`config.mk`:
```
export PLATFORM = asap7
export DESIGN_NAME = onehot_rr_arbiter
export DESIGN_NICKNAME = d
export VERILOG_FILES = /design/src/rtl/onehot_rr_arbiter.sv
export SDC_FILE = /design/constraint.sdc
export NUM_CORES = 1
export LEC_CHECK = 0
export BUFFER_PORTS_ARGS = -buffer_cell BUFx4_ASAP7_75t_R
export CORE_MARGIN = 2.5
export CORE_UTILIZATION = 39
export CORNER = TC
export CTS_CLUSTER_SIZE = 30
export DETAILED_ROUTE_END_ITERATION = 10
export GPL_TIMING_DRIVEN = 0
export HOLD_SLACK_MARGIN = 2.0
export PLACE_DENSITY = 0.69
export SYNTH_ARGS = -nofsm -noshare
export SYNTH_HDL_FRONTEND = slang
export SYNTH_SLANG_ARGS = --single-unit
```
`constraint.sdc`:
```
# times in ps, capacitances in fF
create_clock -name CLK -period 1040 [get_ports CLK]
set_clock_uncertainty 15 [all_clocks]
set_input_delay 52 -clock CLK [delete_from_list [all_inputs] [get_ports CLK]]
set_output_delay 52 -clock CLK [all_outputs]
set_load 2 [all_outputs]
```
`src/rtl/onehot_rr_arbiter.sv`:
```
// Four-requester round-robin arbiter with one-hot Moore FSM, hold-time limit,
// and a fixed one-cycle release turnaround between owners.
//
// state | meaning
// IDLE  | no owner; evaluate REQ from the round-robin pointer
// G0-G3 | requester k owns the resource; hold counter running
// REL   | turnaround cycle with all grants low; always returns to IDLE
module onehot_rr_arbiter #(
    parameter int unsigned MAX_HOLD = 16
) (
    input  logic       CLK,
    input  logic       RST,
    input  logic [3:0] REQ,
    input  logic       DONE,
    output logic [3:0] GNT,
    output logic       BUSY,
    output logic       TIMEOUT,
    output logic [5:0] STATE
);

    localparam logic [5:0] S_IDLE = 6'b000001;
    localparam logic [5:0] S_G0   = 6'b000010;
    localparam logic [5:0] S_G1   = 6'b000100;
    localparam logic [5:0] S_G2   = 6'b001000;
    localparam logic [5:0] S_G3   = 6'b010000;
    localparam logic [5:0] S_REL  = 6'b100000;

    localparam logic [7:0] HOLD_LAST = 8'(MAX_HOLD - 1);

    logic [5:0] state_q, state_d;
    logic [1:0] ptr_q, ptr_d;
    logic [7:0] hold_q, hold_d;
    logic       timeout_q, timeout_d;

    logic       state_legal;
    logic [1:0] pick_idx;
    logic [1:0] own_idx;
    logic       own_req;
    logic       hold_expired;

    assign state_legal  = $onehot(state_q);
    assign hold_expired = (hold_q == HOLD_LAST);

    // First requester at or after the pointer; the descending loop lets the nearest one win.
    always_comb begin
        pick_idx = ptr_q;
        for (int i = 3; i >= 0; i--) begin
            if (REQ[ptr_q + 2'(i)]) begin
                pick_idx = ptr_q + 2'(i);
            end
        end
    end

    // Index of the current owner, and whether it is still requesting.
    always_comb begin
        own_idx = 2'd0;
        unique case (1'b1)
            state_q[2]: own_idx = 2'd1;
            state_q[3]: own_idx = 2'd2;
            state_q[4]: own_idx = 2'd3;
            default:    own_idx = 2'd0;
        endcase
        own_req = REQ[own_idx];
    end

    // State register, pointer, hold counter and registered timeout flag.
    always_ff @(posedge CLK) begin
        if (RST) begin
            state_q   <= S_IDLE;
            ptr_q     <= 2'd0;
            hold_q    <= 8'd0;
            timeout_q <= 1'b0;
        end else begin
            state_q   <= state_d;
            ptr_q     <= ptr_d;
            hold_q    <= hold_d;
            timeout_q <= timeout_d;
        end
    end

    // Next-state logic; anything that is not exactly one-hot recovers to IDLE with ptr kept.
    always_comb begin
        state_d   = state_q;
        ptr_d     = ptr_q;
        hold_d    = hold_q;
        timeout_d = 1'b0;
        if (!state_legal) begin
            state_d = S_IDLE;
            hold_d  = 8'd0;
        end else begin
            case (state_q)
                S_IDLE: begin
                    if (REQ != 4'b0000) begin
                        state_d = 6'(S_G0 << pick_idx);
                        hold_d  = 8'd0;
                    end
                end
                S_G0, S_G1, S_G2, S_G3: begin
                    if (DONE || !own_req || hold_expired) begin
                        state_d   = S_REL;
                        ptr_d     = own_idx + 2'd1;
                        hold_d    = 8'd0;
                        // Expiry only counts as a timeout when nothing else ended the grant.
                        timeout_d = hold_expired && !DONE && own_req;
                    end else begin
                        hold_d = hold_q + 8'd1;
                    end
                end
                S_REL: begin
                    state_d = S_IDLE;
                end
                default: begin
                    state_d = S_IDLE;
                end
            endcase
        end
    end

    // Moore outputs decoded from the registered state; grants are suppressed in an illegal state.
    always_comb begin
        GNT     = state_legal ? state_q[4:1] : 4'b0000;
        BUSY    = ~state_q[0];
        TIMEOUT = timeout_q;
        STATE   = state_q;
    end

endmodule

```
; Word level (Yosys, flattened, before mapping)
; Cells that the tools add are included.
[word_totals]
reg_bits = 17
inputBits = 7
out_inout_bits = 12
wordCells = 69
[op_classes]
magnitude_cmp = 5
n_bitwise = 4
shifts = 1
add_sub_neg = 10
eq_ne = 9
n_reduce_logical = 14
muxes = 22
[op_table]
columns = op, n
row1 = 8-bit 2-to-1 mux, 2
row2 = 8-bit case mux with 2 select lines, 1
row3 = 2-bit by 3-bit less-than comparator with 1-bit output (second input constant), 5
row4 = 6-bit 2-to-1 mux, 2
row5 = 6-bit case mux with 2 select lines, 1
row6 = 1-bit binary-select mux with 2-bit select, 5
row7 = 8-bit by 1-bit adder with 8-bit output (second input constant), 1
row8 = 8-bit by 4-bit equality test with 1-bit output (second input constant), 1
row9 = 2-bit 2-to-1 mux, 4
row10 = 4-bit OR reduction, 2
row11 = 1-bit by 1-bit adder with 2-bit output, 3
row12 = 6-bit by 1-bit equality test with 1-bit output (second input constant), 1
row13 = 6-bit by 2-bit equality test with 1-bit output (second input constant), 1
row14 = 6-bit by 3-bit equality test with 1-bit output (second input constant), 1
row15 = 6-bit by 4-bit equality test with 1-bit output (second input constant), 1
row16 = 6-bit by 5-bit equality test with 1-bit output (second input constant), 1
row17 = 2-bit case mux with 3 select lines, 1
row18 = 2-bit by 2-bit << shifter with 6-bit output (first input constant), 1
row19 = 1-bit 2-to-1 mux, 5
row20 = 2-bit by 1-bit adder with 2-bit output (second input constant), 2
row21 = 2-bit adder (second input constant), 2
row22 = 4-bit 2-to-1 mux, 1
row23 = 2-bit inequality test (second input constant), 2
row24 = 1-bit inverter, 4
row25 = 11 further kinds, 15

; Depth between registers and ports, before layout
; Gate-level depths: netlist of the first run.
[logic_depth]
ltp_word = 10
mapped_depth = 8
mapped_depth_nobuf = 7

; Worst setup path before layout of the first run
; OpenSTA, ideal clock, no wires.
[synth_path]
kind = register -> output
startpoint = reg state_q[1] (netlist: STATE[1])
endpoint = out GNT[3]
path_buffers = 0
stages_incl_launch_ff = 8
arrival_time_ps = 287.9
setup_slack_ps = 685.1
t_required_ps = 973.0
path_cell_list = DFFHQNx1 FAx1 XNOR2x2 AND2x2 OA21x2 OAI21x1 OR2x2 INVx1
[synth_via]
elab_chain_len = 5
[synth_rtl]
columns = element, line_no
row1 = start: declaration, 30  ; logic [5:0] state_q, state_d;
row2 = start signal: assignment, 74  ; state_q <= state_d;
row3 = 1-bit by 1-bit adder with 2-bit output (implied by the code), 41  ; assign state_legal = $onehot(state_q);
row4 = 2-bit by 2-bit adder with 3-bit output (implied by the code), 41
row5 = 3-bit by 2-bit adder with 3-bit output (implied by the code), 41
row6 = 3-bit by 1-bit equality test with 1-bit output, 41
row7 = 4-bit 2-to-1 mux, 121  ; GNT = state_legal ? state_q[4:1] : 4'b0000;
row8 = end: declaration, 15  ; output logic [3:0] GNT,
; Every way passes these cells.

; Final worst setup path of the first run
; Ends and elaborated chain as after synthesis.

==> results of run 1 <==
==> power breakdown <==
part | leakage, nW | internal (W) | total, W | switching [W]
Clock | 0.512 | 0.00000700 | 0.0000135 | 0.00000651
Sequential | 3.73 | 0.0000226 | 0.0000263 | 0.00000366
Combinational | 18.2 | 0.0000254 | 0.0000561 | 0.0000307
Total | 22.5 | 0.0000550 | 0.0000959 | 0.0000409
==> flip-flops by register name (all words and copies together), names as in the netlist <==
name     count
TIMEOUT      1
STATE        6
ptr_q        2
hold_q       8
==> through the flow <==
step	cells	power [W]	util	setup slack [ps]
after floorplan	159	0.00007185	-	685.1
after detailed placement	227	0.00008353	0.4772	641.8
after global routing	231	0.00009975	0.4863	569.9
final	231	0.00009592	0.4863	585.5
after CTS	231	0.00009655	0.4863	585.9
after global placement	227	0.00008269	0.4772	644.2
==> final timing paths <==
kind,startpoint,endpoint,cells after the start
setup / recovery,STATE[1],GNT[3],8
hold / removal,RST,TIMEOUT,3
setup reg to reg,STATE[1],hold_q[0],7
hold reg to reg,hold_q[7],hold_q[7],2
==> synthesized netlist by cell type, types with 2 or more instances <==
master and n:
XNOR2x2 2, AND3x1 15, AO21x1 12, NAND2x1 7, BUFx3 2, AND4x1 10
OR4x1 2, BUFx6f 3, NOR2x1 8, AO22x1 4, INVx2 3, OR3x1 2
INVx1 19, AOI21x1 5, OR2x2 2, XOR2x2 3, DFFHQNx1 17, AND2x2 9
OA21x2 5, AND4x2 4, AND5x1 2, BUFx2 2, XNOR2x1 4, OA211x2 6
==> critical path, stage by stage, from the launching register on <==
cell	delay [ps]
DFFHQNx1	90
FAx1	79
XNOR2x2	44
AND2x2	19
OA21x2	29
OAI21x1	22
OR2x2	25
INVx1	7
BUFx4	26
==> logic make-up after synthesis <==
logic type      count (synthesis)  synth area share
compound gates                 38            0.2321
xor+xnor                        9           0.07917
fa+ha+maj                       1           0.01076
buf+inv                        30           0.09685
flops                          17            0.2613
simple gates                   64            0.3198
==> area by class of cell <==
class | count | area, um2
buffer | 7 | 0.7582
multi-input combinational | 112 | 12.17
clock buffer | 4 | 0.4228
sequential | 17 | 4.957
tap | 50 | 1.458
fill | 237 | 23.97
inverter | 23 | 1.079
timing repair buffer | 18 | 1.837
==> routing by layer <==
| layer | up-vias | part of all wire | global-route usage |
|---|---|---|---|
| M7 | - | 0 | 0 |
| M6 | 0 | 0 | 0 |
| M5 | 0 | 0.043 | 0.01109 |
| M4 | 11 | 0.12 | 0.02582 |
| M3 | 86 | 0.48 | 0.06617 |
| M2 | 809 | 0.35 | 0.06566 |
| M1 | 598 | - | - |
==> metrics.yaml, run 1 <==
outcome: "finished, final reports clean"
final_nets: 190
drtIter0Drc: 41
drtAntennaViolNets: 0
tritoncts: "built"
ff2ff_setup_slack_ps: 655
placeableCoreArea_um2: 46.66
route.detailed.drc: 0
port_buffers: 18
viasPerCell: 6.511
tightest_pin_transition_ps: 83.52
synth_async_sr_flop_share: 0
die_area_um2: 143.4
setup_repair_after_global_routing_missed_its_margin: "no"
largest_net_degree_at_the_start_of_global_routing: 11
yosysTopAreaCell: "DFFHQNx1"
ctsRootBufferMaster: "BUFx2"
drt_first_pass_iters: 2
setup_violations: 0
worstSetupStartpointType: "flip-flop"
cts_inserted_buffers: 3
hold_slack_ps: 22.57
period_minus_slack_ps: 454.5
netlist_top_cells_area: "DFFHQNx1, AND3x1, AO21x1"
wl_m2_um: 147
critical_path_end_type: "primary output"
start_util: 0.4066
die_y_um: 11.97
clk-insertion-delay-late_ps: 46
dpl.hpwl_um: 338.5
placer_s_final_routability_congestion_estimate: 0.4969
syn-instance-count: 159
overflow: 0
worst_setup_hold_path_clk_slew_ps: 32
routed-wl-m4_um: 50
finalInstanceArea_um2: 22.69
count_of_instances_resized_after_the_clock_tree_is_built: 0
critPathArrivalTime_ps: 388
pwr_density_cell_nw_per_um2: 4228
ir_drop_worst_case_vdd_v: 0.0008916
synth.yosys.seq_area_share: 0.2613
max_slew_margin: 0.7390
synthFlopType: "DFFHQNx1"
routed_wl_m3_um: 199
tcrit_tclk_final: 0.4371
grt.total_usage: 0.03456
worst-setup-path-type: "reg2out"
place_area_um2: 22.26
h-tree-depth: 1
via_count_of_the_first_global_routing_pass: 1413
syn-cell-area_um2: 18.97
drv.max_cap_violation_count: 0
vias: 1504
first_pass_grt_wire_length_um: 665
rows: 25
totalWireLength_um: 416
wl_per_cell_um: 1.801
post_route_cells_drive_above_1_share: 0.3702
synth_seq_cells: 17
synth.top_cell.area_share: 0.2613
postCtsHoldBufs: 0
synth.yosys.warnings: 1
synthesis.area_per_instance_um2: 0.1193
dieWidth_um: 11.97
hp-class: "in2reg"
floorplan.io_pins: 19
critPathMaxFanout: 8
max_freq_mhz: 2200
postCtsSetupRepairBufs: 0
antennaDiodeCount: 0
maxSlewViolCount: 0
layout_area_growth_over_synthesis_pct: 19.60
fin_setup_tns_ps: 0
timing_hold_violations_final: 0
static-leakage-power_nw: 22.49
mostFrequentLayoutCells: "INVx1, BUFx4, DFFHQNx1"
synth.net_count: 167
cts_num_sinks: 17
layout.cells.most_common: "INVx1"
yosysUniqueCellTypes: 35
clock_tree.buffer_depth: 2
required_time_of_the_critical_path_ps: 973
No activity file was read; power rests on OpenSTA's default activity.
==> inputs of run 2 (changes only) <==
Clock period 1040 ps to 430 ps, I/O delays scaled along.
==> run 2 against run 1 <==
Global-route usage stayed put; utilization increased by 0.19 points; register-to-register slack got worse by 590 ps; wire length fell by 0.72%; die area stayed put; via count rose by 0.60%; power up 140%; critical path type unchanged; worst setup slack got worse by 560 ps; sequential share of layout area hardly changed; highest routed layer unchanged; sequential cell count stayed put; count of clock-buffer cells in the layout unchanged.
==> metrics.yaml, run 2 (synthesized netlist as in run 1, its figures left out) <==
outcome: "finished, final reports clean"  # unchanged
critPathMaxFanout: 8  # unchanged
largest_register_ff_count: 8  # unchanged
static-leakage-power_nw: 22.61  # was 22.49 nW
via_count_of_the_first_global_routing_pass: 1418  # was 1413
grt.total_usage: 0.03456  # unchanged
tritoncts: "built"  # unchanged
drtIter0Drc: 37  # was 41
die_area_um2: 143.4  # unchanged
critical_path_end_type: "primary output"  # unchanged
final_nets: 191  # was 190
vias: 1513  # was 1504
worst_setup_hold_path_clk_slew_ps: 32  # about the same
cts_inserted_buffers: 3  # unchanged
clock_tree.buffer_depth: 2  # unchanged
hp-class: "in2reg"  # unchanged
dieWidth_um: 11.97  # unchanged
post_route_cells_drive_above_1_share: 0.3791  # was 0.3702
timing.final.ws_setup_ps: 24.12  # was 585.5 ps
max_slew_margin: 0.7955  # was 0.7390
tcrit_tclk_final: 0.9439
hold_slack_ps: 7.786  # was 22.57 ps
timing_hold_violations_final: 0  # unchanged
worst-setup-path-type: "reg2out"  # unchanged
placement.setup.worst_slack_ps: 50.23  # was 641.8 ps
pwr-share-clk: 0.140  # was 0.141
finalInstanceArea_um2: 22.77  # was 22.69 um2
tightest_pin_transition_ps: 65.43  # was 83.52 ps
floorplan.io_pins: 19  # unchanged
required_time_of_the_critical_path_ps: 394  # was 973 ps
fin_setup_tns_ps: 0  # unchanged
totalWireLength_um: 413  # was 416 um
internal_power_w: 0.0001335  # was 0.00005500 W
rows: 25  # unchanged
antennaDiodeCount: 0  # unchanged
placeableCoreArea_um2: 46.66  # unchanged
largest_net_degree_at_the_start_of_global_routing: 11  # unchanged
critPathArrivalTime_ps: 369  # was 388 ps
worstSetupStartpointType: "flip-flop"  # unchanged
switching_share: 0.4245  # was 0.4264
maxSlewViolCount: 0  # unchanged
setup_violations: 0  # unchanged
postCtsSetupRepairBufs: 0  # unchanged
first_pass_grt_wire_length_um: 665  # unchanged
drt_first_pass_iters: 3  # was 2
max_freq_mhz: 2464
h-tree-depth: 1  # unchanged
viasPerCell: 6.522  # was 6.511
dpl.hpwl_um: 338.5  # unchanged
setup_repair_after_global_routing_missed_its_margin: "no"  # unchanged
period_minus_slack_ps: 405.9
mostFrequentLayoutCells: "INVx1, BUFx4, DFFHQNx1"  # unchanged
die_y_um: 11.97  # unchanged
power.switching_w: 0.00009850  # was 0.00004090 W
placer_s_final_routability_congestion_estimate: 0.4969  # unchanged
wl_per_cell_um: 1.780  # was 1.801 um
start_util: 0.4066  # unchanged
port_buffers: 18  # unchanged
overflow: 0  # unchanged
ir_drop_worst_case_vdd_v: 0.002159  # was 0.0008916 V
pwr_density_cell_nw_per_um2: 10190  # was 4228 nW/um2
layout_area_growth_over_synthesis_pct: 20.06  # was 19.60%
max_flop_register: "hold_q"  # unchanged
cts_num_sinks: 17  # unchanged
drtAntennaViolNets: 0  # unchanged
layout.cells.most_common: "INVx1"  # unchanged
place_area_um2: 22.26  # unchanged
clk-insertion-delay-late_ps: 46  # about the same
logic_gate_share_of_total_power: 0.584  # was 0.585
route.detailed.drc: 0  # unchanged
ctsRootBufferMaster: "BUFx2"  # unchanged
drv.max_cap_violation_count: 0  # unchanged
seq_power_share: 0.276  # was 0.274
-- run 2: per-stage QoR --
stage,utilization,std cells,total power (W)
final,0.4881,232,0.0002320
after global routing,0.4881,232,0.0002418
after CTS,0.4878,232,0.0002336
after detailed placement,0.4772,227,0.0002020
after global placement,0.4772,227,0.0002000
after floorplan,-,159,0.0001737
-- run 2: worst max-delay path: stages, from the launching register on --
cell and delay [ps]:
DFFHQNx2 86, FAx1 65, XNOR2x2 44, AND2x2 19, OA21x2 29, OAI21x1 22, OR2x2 25, INVx1 7
BUFx4 26
-- run 2: layout make-up --
class | instances | area (um2)
clock buffers | 4 | 0.4228
repair buffers | 19 | 1.910
well taps | 50 | 1.458
plain buffers | 7 | 0.7582
flip-flops and latches | 17 | 4.972
fillers | 235 | 23.88
inverters | 23 | 1.079
multi-input cells | 112 | 12.17
-- run 2: what timing repair did --
action / CTS / global route
hold buffers: 1 / 0
endpoints found under the setup margin: 0 / 1
endpoints found under the hold margin: 3 / 0
gates resized for setup: 0 / 1
-- run 2: path summary, 6_finish.rpt --
| kind | from | to | slack [ps] | cells after the start |
|---|---|---|---|---|
| max reg2reg | STATE[1] | hold_q[0] | 63 | 7 |
| max | STATE[1] | GNT[3] | 24 | 8 |
| min | RST | TIMEOUT | 8 | 4 |
| min reg2reg | hold_q[7] | hold_q[7] | 54 | 2 |
-- run 2: per-layer routing --
metal | wire, um | vias to the layer above | global-route usage
M1 | - | 601 | -
M2 | 141 | 809 | 0.06566
M3 | 199 | 92 | 0.06679
M4 | 55 | 11 | 0.02582
M5 | 16 | 0 | 0.01026
M6 | 0 | 0 | 0
M7 | 0 | - | 0
-- run 2: power by group through the flow --
| stage | combinational (W) | sequential, W | clock [W] |
|---|---|---|---|
| 3_5_place_dp | 0.000136 | 0.0000658 | 0 |
| 2_1_floorplan | 0.000109 | 0.0000649 | 0 |
| 6_report | 0.000136 | 0.0000640 | 0.0000325 |
| 5_1_grt | 0.000143 | 0.0000646 | 0.0000342 |
| 4_1_cts | 0.000137 | 0.0000635 | 0.0000330 |
| 3_3_place_gp | 0.000134 | 0.0000656 | 0 |
